[src/rtl/signed_divider_pkg.sv]
// Shared ALU divider definitions: FSM state encoding, iteration count and the
// quotient returned for a zero divisor.
package signed_divider_pkg;

   localparam int ALU_WIDTH = 8;

   // One quotient bit per CALC cycle.
   localparam int DIV_ITER = ALU_WIDTH;

   // All-ones quotient reported when dividing by zero.
   localparam logic [ALU_WIDTH-1:0] DIV_ZERO_QUOT = 8'hFF;

   typedef enum logic [1:0] {
      IDLE = 2'd0,
      CALC = 2'd1,
      FIX  = 2'd2
   } div_state_t;

endpackage

[src/rtl/abs_value.sv]
// Two's-complement magnitude of a signed operand.
//   value     : WIDTH-bit two's-complement input
//   magnitude : WIDTH+1-bit unsigned magnitude (the most negative value maps
//               to 2**(WIDTH-1), which does not fit in WIDTH signed bits)
module abs_value #(
   parameter int WIDTH = 8
) (
   input  logic [WIDTH-1:0] value,
   output logic [WIDTH:0]   magnitude
);

   logic [WIDTH:0] ext;

   always_comb begin
      ext       = {value[WIDTH-1], value};
      magnitude = value[WIDTH-1] ? (~ext + 1'b1) : ext;
   end

endmodule

[src/rtl/signed_divider.sv]
// Multi-cycle signed integer divider for the ALU.
// Restoring division on operand magnitudes, one quotient bit per clock,
// followed by a single sign-fixup cycle. Results truncate toward zero and the
// remainder takes the sign of the dividend.
//
// Ports:
//   CLK         : rising-edge clock
//   RESET       : asynchronous active-low reset, aborts any division
//   START       : request pulse, only sampled while idle
//   DATA1       : dividend, two's complement
//   DATA2       : divisor, two's complement
//   QUOTIENT    : signed quotient, registered
//   REMAINDER   : signed remainder, registered
//   BUSY        : high while a division is in progress
//   DONE        : one-cycle pulse when results are valid
//   DIV_BY_ZERO : last operation had a zero divisor
//   OVERFLOW    : last operation was most-negative / -1
//
// state | meaning
// ------+---------------------------------------------------------------
// IDLE  | waiting for START; zero divisor answered directly from here
// CALC  | WIDTH shift/trial-subtract steps on the latched magnitudes
// FIX   | apply result signs, raise DONE, return to IDLE
module signed_divider
   import signed_divider_pkg::*;
#(
   parameter int WIDTH = ALU_WIDTH
) (
   input  logic             CLK,
   input  logic             RESET,
   input  logic             START,
   input  logic [WIDTH-1:0] DATA1,
   input  logic [WIDTH-1:0] DATA2,
   output logic [WIDTH-1:0] QUOTIENT,
   output logic [WIDTH-1:0] REMAINDER,
   output logic             BUSY,
   output logic             DONE,
   output logic             DIV_BY_ZERO,
   output logic             OVERFLOW
);

   localparam int CNT_W = $clog2(DIV_ITER) + 1;
   localparam logic [CNT_W-1:0] LAST_ITER = CNT_W'(DIV_ITER - 1);
   localparam logic [WIDTH-1:0] Q_LIMIT = {1'b1, {(WIDTH-1){1'b0}}};

   div_state_t       state;
   logic [WIDTH:0]   mag_a;
   logic [WIDTH:0]   mag_b;
   logic [WIDTH:0]   divisor;
   // Dividend bits shift out of the top while quotient bits shift in at
   // the bottom, so after WIDTH steps this register holds the magnitude
   // quotient.
   logic [WIDTH-1:0] dvd_q;
   // Remainder is always below the divisor magnitude (<= 2**(WIDTH-1)),
   // so WIDTH bits are enough to hold it between steps.
   logic [WIDTH-1:0] part_rem;
   logic [CNT_W-1:0] cnt;
   logic             qsign;
   logic             rsign;
   logic [WIDTH:0]   rem_shift;
   logic [WIDTH:0]   trial;
   logic             mag_a_top_unused;

   abs_value #(.WIDTH(WIDTH)) u_abs_dividend (
      .value     (DATA1),
      .magnitude (mag_a)
   );

   abs_value #(.WIDTH(WIDTH)) u_abs_divisor (
      .value     (DATA2),
      .magnitude (mag_b)
   );

   // The dividend magnitude never exceeds 2**(WIDTH-1), which is already
   // representable as an unsigned WIDTH-bit value, so its top bit is redundant.
   assign mag_a_top_unused = mag_a[WIDTH];

   // rem_shift peaks at 2*(2**(WIDTH-1)-1)+1 and the divisor at 2**(WIDTH-1),
   // so the WIDTH+1-bit difference has an unambiguous sign in its top bit.
   always_comb begin
      rem_shift = {part_rem, dvd_q[WIDTH-1]};
      trial     = rem_shift - divisor;
   end

   always_ff @(posedge CLK or negedge RESET) begin
      if (!RESET) begin
         state       <= IDLE;
         QUOTIENT    <= '0;
         REMAINDER   <= '0;
         BUSY        <= 1'b0;
         DONE        <= 1'b0;
         DIV_BY_ZERO <= 1'b0;
         OVERFLOW    <= 1'b0;
         divisor     <= '0;
         dvd_q       <= '0;
         part_rem    <= '0;
         cnt         <= '0;
         qsign       <= 1'b0;
         rsign       <= 1'b0;
      end else begin
         DONE <= 1'b0;
         case (state)
            IDLE: begin
               if (START) begin
                  if (DATA2 == '0) begin
                     QUOTIENT    <= DIV_ZERO_QUOT;
                     REMAINDER   <= DATA1;
                     DIV_BY_ZERO <= 1'b1;
                     OVERFLOW    <= 1'b0;
                     DONE        <= 1'b1;
                  end else begin
                     dvd_q       <= mag_a[WIDTH-1:0];
                     divisor     <= mag_b;
                     part_rem    <= '0;
                     cnt         <= '0;
                     qsign       <= DATA1[WIDTH-1] ^ DATA2[WIDTH-1];
                     rsign       <= DATA1[WIDTH-1];
                     DIV_BY_ZERO <= 1'b0;
                     OVERFLOW    <= 1'b0;
                     BUSY        <= 1'b1;
                     state       <= CALC;
                  end
               end
            end

            CALC: begin
               if (trial[WIDTH]) begin
                  // Trial went negative: keep the shifted remainder.
                  // A restore only happens when rem_shift < divisor, so
                  // its top bit is zero here.
                  part_rem <= rem_shift[WIDTH-1:0];
                  dvd_q    <= {dvd_q[WIDTH-2:0], 1'b0};
               end else begin
                  part_rem <= trial[WIDTH-1:0];
                  dvd_q    <= {dvd_q[WIDTH-2:0], 1'b1};
               end
               cnt <= cnt + 1'b1;
               if (cnt == LAST_ITER) begin
                  state <= FIX;
               end
            end

            FIX: begin
               // A magnitude quotient of 2**(WIDTH-1) negates onto itself,
               // so the most-negative result needs no special case; only a
               // positive one is unrepresentable.
               QUOTIENT  <= qsign ? (~dvd_q + 1'b1) : dvd_q;
               REMAINDER <= rsign ? (~part_rem + 1'b1) : part_rem;
               OVERFLOW  <= (dvd_q == Q_LIMIT) && !qsign;
               DONE      <= 1'b1;
               BUSY      <= 1'b0;
               state     <= IDLE;
            end

            default: begin
               BUSY  <= 1'b0;
               state <= IDLE;
            end
         endcase
      end
   end

endmodule

[config.mk]
export PLATFORM = ihp-sg13g2
export DESIGN_NAME = signed_divider
export DESIGN_NICKNAME = d
export VERILOG_FILES = /design/src/rtl/signed_divider_pkg.sv /design/src/rtl/abs_value.sv /design/src/rtl/signed_divider.sv
export SDC_FILE = /design/constraint.sdc
export NUM_CORES = 1
export LEC_CHECK = 0
export ABC_AREA = 1
export BUFFER_PORTS_ARGS = -buffer_cell sg13g2_buf_2
export CAP_MARGIN = 5
export CORE_MARGIN = 20
export CORE_UTILIZATION = 41
export CTS_CLUSTER_DIAMETER = 120
export DETAILED_ROUTE_END_ITERATION = 16
export PLACE_DENSITY = 0.66
export SETUP_SLACK_MARGIN = 0.1
export SYNTH_ARGS = -nofsm -noshare
export SYNTH_HDL_FRONTEND = slang
export SYNTH_HIERARCHICAL = 1
export SYNTH_SLANG_ARGS = --single-unit
[constraint.sdc]
create_clock -name CLK -period 3.6 [get_ports CLK]
set_input_delay 0.18 -clock CLK [delete_from_list [all_inputs] [get_ports CLK]]
set_output_delay 0.18 -clock CLK [all_outputs]
set_load 0.005 [all_outputs]
==> results of run 1 <==
[metal layers]
layer	GRT usage, %	share of wire [%]	up-vias	wire length, um
Metal3	9.00	43	63	4250
Metal4	0.0380	3.7	0	366
Metal1	-	-	1431	-
Metal2	14.2	53	1166	5160
Metal5	0	0	-	0
[registers in the layout (all words and copies together) (netlist names), 2 cells and up]
| name | flops |
|---|---|
| REMAINDER | 8 |
| QUOTIENT | 8 |
| state | 2 |
| part_rem | 8 |
| cnt | 4 |
| dvd_q | 8 |
| divisor | 9 |
[where the power goes]
group          internal (uW)  switching [uW]  total, uW
clock                   94.7             125        220
sequential              1180             137       1320
combinational            382             491        873
[area by class of cell]
cell class / instances / area (um^2)
Sequential cell: 53 / 2600
Fill cell: 818 / 7050
Inverter: 53 / 296
Clock inverter: 3 / 16.3
Multi-Input combinational cell: 269 / 2550
Clock buffer: 9 / 131
Tie cell: 1 / 7.26
Timing Repair Buffer: 62 / 519
[cells in the final DEF, fill, tap and decap left out, types with 16 or more instances in the layout]
cell type  instances
xnor2_1           16
nand2_1           66
inv_1             54
buf_2             38
nor2_1            21
buf_1             24
a21oi_1           21
nand3_1           28
o21ai_1           44
dfrbpq_1          53
[worst max path at each step]
stage / from / endpoint / slack (ps)
after floorplan: part_rem[0]$_DFFE_PN0P_ / part_rem[1]$_DFFE_PN0P_ / 2180
after global placement: DATA2[7] / dvd_q[6]$_DFFE_PN0P_ / 2000
after detailed placement: part_rem[0]$_DFFE_PN0P_ / part_rem[3]$_DFFE_PN0P_ / 1930
after CTS: part_rem[0]$_DFFE_PN0P_ / part_rem[1]$_DFFE_PN0P_ / 1920
after global routing: part_rem[0]$_DFFE_PN0P_ / part_rem[1]$_DFFE_PN0P_ / 1730
final: part_rem[0]$_DFFE_PN0P_ / part_rem[3]$_DFFE_PN0P_ / 1910
[worst register-to-register path, delay by kind of cell, from the launching register on]
family	cells	stage delay, ps
flops	1	280
simple gates	17	1150
compound gates	1	140
[stage by stage]
stage	power, uW	utilization, %	instances	hold slack [ps]	area [um^2]
floorplan	1940	-	389	253	5550
global placement	2180	45.3	438	275	5970
detailed placement	2210	45.3	438	276	5970
CTS	2430	46.5	450	120	6120
global route	2570	46.5	450	112	6120
finish	2410	46.5	450	132	6120
==> impl_metrics.csv, run 1 <==
group,metric,value,unit
status,status,"finished clean",
clock_tree,cts_inserted_buffers,9,
setup_path,slowest_stage,"dfrbpq_1",
setup_path,worstPathMaxFanout,8,
die,initial_core_util,42.1,%
final_layout,fin_nets,468,
setup_path,path_depth,18,
die,nWellTaps,0,
clock_tree,cts_sinks,53,
min_path,hold_start,"DATA2[0]",
die,die_w,156,um
clock_tree,clockBufferDepth,2,
route,wirelength,9780,um
final_layout,syn_to_final_growth,10.3,%
global_routing,grt_max_degree,9,
synth,synth_nets,408,
setup_path,rr_endpoint,"part_rem[3]$_DFFE_PN0P_",
setup_path,cp_top_family,"simple AND/OR/NAND/NOR gates",
flow_run,cap_viol_max_count,0,
sta,slew_violations,0,
setup_path,worst-path-buf-inv,0,
route,drt-initial-drc-count,107,
route,drc,0,
route,wl_per_cell,21.7,um
sta,hold_viol,0,
die,dieArea,0.0244,mm^2
synth,synthCells,389,
die,ios,39,
die,rows,30,
global_routing,grt.overflow.total,0,
route,num_vias,2660,
sta,report.final.setup_viol,0,
sta,tightest_slew,291,ps
synth,syn-cell-area,0.00555,mm^2
sta,rsz0062_at_grt,"false",
route,dr.pass1.iters,4,
min_path,worst_hold_path.endpoint,"divisor[0]$_DFFE_PN0P_",
power,p_per_area,394,mW/mm^2
setup_path,path_class,"flip-flop to flip-flop",
min_path,whs_path_depth,3,
final_layout,diodes,0,
setup_path,endpoint_kind,"flip-flop",
sta,slew_headroom,88.4,%
setup_path,cp.arrival,1810,ps
sta,drv_fanout,0,
placement,globalplace.congestion,0.497,
sta,setup_slack,1910,ps
clock_tree,hold_buffers,0,
clock_tree,worstSkewPairLatency,240,ps
setup_path,crit_path_frequent_cell,"nand2_2",
placement,post-place-ws,1930,ps
global_routing,antenna_found_initial,0,
clock_tree,cts_tree,"built",
setup_path,r2r_cells,18,
global_routing,grt_pass1_vias,2611,
clock_tree,post-cts-setup-buffers,0,
global_routing,grt_pass1_wl,15700,um
route,postRouteAntennaNets,0,
clock_tree,cts_resized,0,
synth,yosys_warnings,5,
sta,fin_crit,1690,ps
sta,setup_tns,0,ps
global_routing,track_usage,5.65,%
die,core,0.0132,mm^2
placement,hpwl,7990,um
die,die_h,156,um
sta,final.setup_skew,5.92,ps
setup_path,path_cells,"nor2_2 > o21ai_1 > nand2_2 > nand2_2 > nand2_2 > nand2_2 > nand2_2 > nand2_2 > nand2_2 > nand2_2 > nand2_2 > nand2_2 > nand2_2 > nand3_1 > nand2_2 > nor2_2 > nand2_1 > nand3_1",
sta,fmax,591,MHz
power,power.leakage,0.464,uW
route,vias_per_cell,5.91,
placement,numPortBuffers,38,
setup_path,cpPeakStageDelay,280,ps
power,ir_drop,0.00334,V
setup_path,r2r-start,"part_rem[0]$_DFFE_PN0P_",
sta,period_share,47.0,%
clock_tree,htree_levels,3,
setup_path,critPathLaunchType,"flip-flop",
synth,syn_avg_cell_area,14.3,um^2
clock_tree,clkTransAtPathRegs,50,ps
clock_tree,cts_root_buf,"buf_4",
setup_path,regToRegSetupSlack,1910,ps
final_layout,drive_above_1_share,15.8,%
min_path,hp-class,"input pin to flip-flop",
setup_path,critPathRequiredTime,3720,ps
No activity file was read; power rests on OpenSTA's default activity.
==> run 2: changes to the inputs <==
--- a/config.mk
+++ b/config.mk
@@ -5,14 +5,14 @@
 export SDC_FILE = /design/constraint.sdc
 export NUM_CORES = 1
 export LEC_CHECK = 0
-export ABC_AREA = 1
+export ABC_AREA = 0
 export BUFFER_PORTS_ARGS = -buffer_cell sg13g2_buf_2
 export CAP_MARGIN = 5
 export CORE_MARGIN = 20
 export CORE_UTILIZATION = 41
 export CTS_CLUSTER_DIAMETER = 120
 export DETAILED_ROUTE_END_ITERATION = 16
-export PLACE_DENSITY = 0.66
+export PLACE_DENSITY = 0.65
 export SETUP_SLACK_MARGIN = 0.1
 export SYNTH_ARGS = -nofsm -noshare
 export SYNTH_HDL_FRONTEND = slang
==> constraint.sdc (replaced) <==
create_clock -name CLK -period 1.7 [get_ports CLK]
set_input_delay 0.085 -clock CLK [delete_from_list [all_inputs] [get_ports CLK]]
set_output_delay 0.085 -clock CLK [all_outputs]
set_load 0.005 [all_outputs]
==> impl_metrics.csv, run 2 <==
group,metric,value,unit
clock_tree,cts_tree,"built",
placement,dpl_cell_area,0.00681,mm^2
route,dr.pass1.iters,4,
sta,hold_viol,0,
sta,slew_violations,0,
route,wirelength,11600,um
power,ir_drop,0.0123,V
synth,syn-cell-area,0.00649,mm^2
setup_path,r2r-start,"dvd_q[7]$_DFFE_PN0P_",
die,die_w,166,um
global_routing,grt_max_degree,9,
power,comb_power_share,48.3,%
synth,synthCells,411,
setup_path,cp_top_family,"simple AND/OR/NAND/NOR gates",
route,postRouteAntennaNets,0,
setup_path,cpPeakStageDelay,240,ps
die,die_h,166,um
clock_tree,cts_inserted_buffers,9,
placement,globalplace.congestion,0.539,
clock_tree,clkTransAtPathRegs,60,ps
sta,slew_headroom,87.8,%
synth,synth_nets,430,
setup_path,cp.arrival,1620,ps
sta,tightest_slew,305,ps
setup_path,critPathLaunchType,"flip-flop",
final_layout,final_area,0.00705,mm^2
route,dr_wl_metal3,5680,um
global_routing,track_usage,5.56,%
final_layout,fin_nets,506,
sta,hold_ws,34.8,ps
die,rows,32,
clock_tree,hold_buffers,0,
synth,syn_avg_cell_area,15.8,um^2
power,internal-power,4270,uW
final_layout,final_core_util,46.6,%
die,initial_core_util,42.8,%
die,dieArea,0.0275,mm^2
sta,final.setup_skew,9.47,ps
sta,period_share,88.3,%
setup_path,regToRegSetupSlack,200,ps
global_routing,grt_pass1_wl,18400,um
sta,drv_fanout,0,
power,seqPwrFrac,44.4,%
die,ios,39,
min_path,hp-class,"input pin to asynchronous set/reset pin",
flow_run,cap_viol_max_count,0,
setup_path,endpoint_kind,"flip-flop",
clock_tree,htree_levels,3,
die,nWellTaps,0,
route,vias_per_cell,6.25,
clock_tree,cts_sinks,53,
final_layout,top_register,"divisor",
route,wl_per_cell,23.8,um
route,drc,0,
route,drt-initial-drc-count,100,
power,p_per_area,910,mW/mm^2
final_layout,drive_above_1_share,15.0,%
setup_path,critPathRequiredTime,1820,ps
placement,hpwl,9070,um
placement,numPortBuffers,38,
status,status,"finished clean",
setup_path,path_cells,"nand2b_2 > nor2_2 > a221oi_1 > buf_2 > o21ai_1 > buf_1 > and2_1 > a22oi_1 > nor4_2 > or2_1 > nand4_1",
clock_tree,cts_root_buf,"buf_4",
final_layout,syn_to_final_growth,8.76,%
setup_path,worstPathMaxFanout,4,
global_routing,antenna_found_initial,0,
setup_path,path_class,"flip-flop to flip-flop",
setup_path,worstSetupStartpoint,"dvd_q[7]$_DFFE_PN0P_",
final_layout,final_cell_mix,"48 x dfrbpq_1, 48 x buf_1, 42 x buf_2, 36 x nand2_1, 33 x o21ai_1",
sta,fmax,666,MHz
power,clkPwrFrac,7.3,%
clock_tree,clockBufferDepth,2,
clock_tree,worstSkewPairLatency,240,ps
sta,rsz0062_at_grt,"true",
route,wl_metal4,125,um
power,swShare,33.5,%
setup_path,slowest_stage,"nor4_2",
power,power.leakage,0.539,uW
sta,setup_tns,0,ps
power,switchingPower,2150,uW
sta,report.final.setup_viol,0,
synth,yosys_warnings,5,
final_layout,largest_reg_flops,9,
setup_path,worst-path-buf-inv,2,
die,core,0.0152,mm^2
route,metal2Wirelength,5820,um
sta,fin_crit,1500,ps
global_routing,grt_pass1_vias,3065,
route,num_vias,3052,
final_layout,diodes,0,
global_routing,grt.overflow.total,0,
## run 2: final timing paths
path,endpoint,depth (start not counted)
worst max-delay path,part_rem[7]$_DFFE_PN0P_,11
worst min-delay path,QUOTIENT[5]$_DFFE_PN0P_,1
worst max register to register,part_rem[7]$_DFFE_PN0P_,11
worst min register to register,DIV_BY_ZERO$_DFFE_PN0P_,2
max in group asynchronous,part_rem[4]$_DFFE_PN0P_,3
min in group CLK,divisor[0]$_DFFE_PN0P_,2
## run 2: power by group through the flow
stage | Sequential [uW] | Clock (uW) | Combinational [uW]
6_report | 2850 | 470 | 3100
5_1_grt | 2910 | 529 | 3430
4_1_cts | 2840 | 490 | 2940
3_5_place_dp | 2870 | 0 | 2910
3_3_place_gp | 2850 | 0 | 2850
2_1_floorplan | 2780 | 0 | 2530
## run 2: metrics by stage
step | std cells | power, uW | worst slack [ps]
2_1_floorplan | 411 | 5310 | 176
3_3_place_gp | 469 | 5700 | 147
3_5_place_dp | 469 | 5770 | 48.5
4_1_cts | 482 | 6270 | 100
5_1_grt | 488 | 6860 | 82.9
6_report | 488 | 6420 | 199
## run 2: layout make-up
cell class                 count  area (um^2)
multi-input combinational    315         3440
clock buffer                   9          131
sequential                    53         2610
timing repair buffer          92          767
inverter                      15         87.1
fill                         915         8100
clock inverter                 3         16.3
tie                            1         7.26
## run 2: what timing repair did
| action | 4_1_cts | 5_1_grt |
|---|---|---|
| setup endpoints to repair | 3 | 9 |
| pin swaps | 1 | 5 |
| resized for setup | 1 | 11 |
| setup buffers | 1 | 6 |
## run 2: metal layers
| layer | GRT usage [%] | share of wire [%] | vias to the layer above |
|---|---|---|---|
| Metal5 | 0 | 0 | - |
| Metal4 | 0 | 1.1 | 0 |
| Metal3 | 9.84 | 49 | 37 |
| Metal2 | 12.7 | 50 | 1394 |
| Metal1 | - | - | 1621 |
## run 2: worst reg2reg max path: stages (launching register included)
cell and delay (ps):
dfrbpq_1 180, nand2b_2 140, nor2_2 70, a221oi_1 80, buf_2 110, o21ai_1 60, buf_1 110, and2_1 90
a22oi_1 80, nor4_2 240, or2_1 140, nand4_1 100
==> run 3: changes to the inputs <==
==> constraint.sdc (replaced) <==
create_clock -name CLK -period 1.9 [get_ports CLK]
set_input_delay 0.095 -clock CLK [delete_from_list [all_inputs] [get_ports CLK]]
set_output_delay 0.095 -clock CLK [all_outputs]
set_load 0.005 [all_outputs]
==> impl_metrics.csv, run 3 (synthesized netlist as in run 2, its figures left out) <==
group,metric,value,unit
final_layout,seqCellArea,0.00260,mm^2
flow_run,cap_viol_max_count,0,
sta,slew_headroom,86.6,%
global_routing,grt_pass1_wl,19400,um
final_layout,largest_reg_flops,9,
die,rows,32,
sta,setup_tns,0,ps
clock_tree,clkTransAtPathRegs,50,ps
setup_path,worstPathMaxFanout,8,
final_layout,drive_above_1_share,13.0,%
global_routing,grt_pass1_vias,3103,
global_routing,grt.overflow.total,0,
global_routing,grt_max_degree,9,
die,core,0.0152,mm^2
sta,slew_violations,0,
route,num_vias,3057,
power,comb_power_share,46.4,%
sta,hold_ws,75.0,ps
route,wl_metal4,184,um
final_layout,syn_to_final_growth,6.77,%
power,switchingPower,1910,uW
setup_path,cp.arrival,1760,ps
final_layout,diodes,0,
setup_path,critPathRequiredTime,1990,ps
power,ir_drop,0.0161,V
setup_path,critPathLaunchType,"flip-flop",
sta,drv_fanout,0,
route,wirelength,11800,um
final_layout,final_cell_mix,"52 x dfrbpq_1, 41 x buf_1, 40 x buf_2, 36 x nand2_1, 33 x o21ai_1",
clock_tree,clockBufferDepth,2,
die,die_h,166,um
power,p_per_area,809,mW/mm^2
power,internal-power,3690,uW
power,swShare,34.2,%
final_layout,instances_no_fill,477,
placement,numPortBuffers,38,
final_layout,fill_cells,919,
power,seqPwrFrac,46.0,%
clock_tree,cts_root_buf,"buf_4",
clock_tree,cts_sinks,53,
die,initial_core_util,42.8,%
sta,hold_viol,0,
die,dieArea,0.0275,mm^2
setup_path,path_class,"flip-flop to flip-flop",
sta,fmax,602,MHz
global_routing,antenna_found_initial,0,
route,metal2Wirelength,6140,um
power,clkPwrFrac,7.7,%
route,drt-initial-drc-count,190,
route,wl_per_cell,24.8,um
route,dr.pass1.iters,4,
die,die_w,166,um
clock_tree,cts_tree,"built",
sta,final.setup_skew,3.52,ps
placement,hpwl,9180,um
route,postRouteAntennaNets,0,
die,nWellTaps,0,
placement,place_inst,465,
final_layout,fin_nets,495,
route,drc,0,
power,total_power,5600,uW
sta,rsz0062_at_grt,"false",
sta,tightest_slew,335,ps
final_layout,multi_input_area,0.00343,mm^2
final_layout,top_register,"divisor",
route,dr_wl_metal3,5490,um
power,power.leakage,0.545,uW
final_layout,mostFrequentLayoutCell,"dfrbpq_1",
placement,globalplace.congestion,0.539,
sta,report.final.setup_viol,0,
min_path,hp-class,"input pin to flip-flop",
clock_tree,cts_inserted_buffers,9,
sta,fin_crit,1660,ps
sta,period_share,87.5,%
clock_tree,htree_levels,3,
die,ios,39,
setup_path,endpoint_kind,"flip-flop",
global_routing,track_usage,5.91,%
status,status,"finished clean",
clock_tree,worstSkewPairLatency,240,ps
route,vias_per_cell,6.41,
==> run 3: repair_timing <==
item                       4_1_cts  5_1_grt
setup endpoints to repair        0        7
hold buffers                     0        0
setup buffers                    0        0
resized for setup                0        2
hold endpoints to repair         0        0
==> run 3: routing by layer <==
layer	up-vias	track usage [%]	share of wire [%]
Metal1	1594	-	-
Metal2	1398	14.4	52
Metal3	63	9.76	46
Metal4	2	0	1.6
Metal5	-	0	0.12
==> run 3: through the flow <==
stage / area (um^2) / util (%) / setup WS, ps
5_1_grt: 6930 / 45.7 / 114
2_1_floorplan: 6490 / - / 376
3_3_place_gp: 6770 / 44.7 / 280
6_report: 6930 / 45.7 / 238
4_1_cts: 6920 / 45.7 / 152
3_5_place_dp: 6770 / 44.7 / 172
==> run 3: power groups by stage <==
stage | logic [uW] | registers (uW) | clock network [uW]
5_1_grt | 2870 | 2640 | 483
6_report | 2600 | 2580 | 429
4_1_cts | 2580 | 2580 | 442
3_3_place_gp | 2470 | 2580 | 0
3_5_place_dp | 2550 | 2600 | 0
2_1_floorplan | 2260 | 2490 | 0
==> run 3: critical path: stages (launching register included) <==
cell,delay [ps]
dfrbpq_2,240
nand2b_1,140
nor2_1,60
a221oi_1,250
o21ai_1,140
nand3_1,90
a21oi_1,40
nand2b_2,170
buf_2,150
xnor2_1,110
a221oi_1,130
==> run 3: cell type report <==
class                   count  share of cell area [%]
repair buffers             81                    9.54
clock buffers               9                    1.89
flip-flops and latches     53                    37.5
multi-input cells         315                    49.5
inverters                  15                    1.26
clock inverters             3                   0.236
tie cells                   1                   0.105
==> run 3: path summary, 6_finish.rpt <==
kind | from | endpoint | slack, ps | cells past startpoint
hold reg to reg | cnt[3]$_DFFE_PN0P_ | state[1]$_DFFE_PN0P_ | 290 | 1
setup / recovery | dvd_q[7]$_DFFE_PN0P_ | dvd_q[0]$_DFFE_PN0P_ | 240 | 10
setup reg to reg | dvd_q[7]$_DFFE_PN0P_ | dvd_q[0]$_DFFE_PN0P_ | 240 | 10
min in group asynchronous | RESET | QUOTIENT[3]$_DFFE_PN0P_ | 110 | 1
max in group asynchronous | RESET | part_rem[2]$_DFFE_PN0P_ | 1320 | 3
hold / removal | DATA2[0] | divisor[0]$_DFFE_PN0P_ | 80 | 2
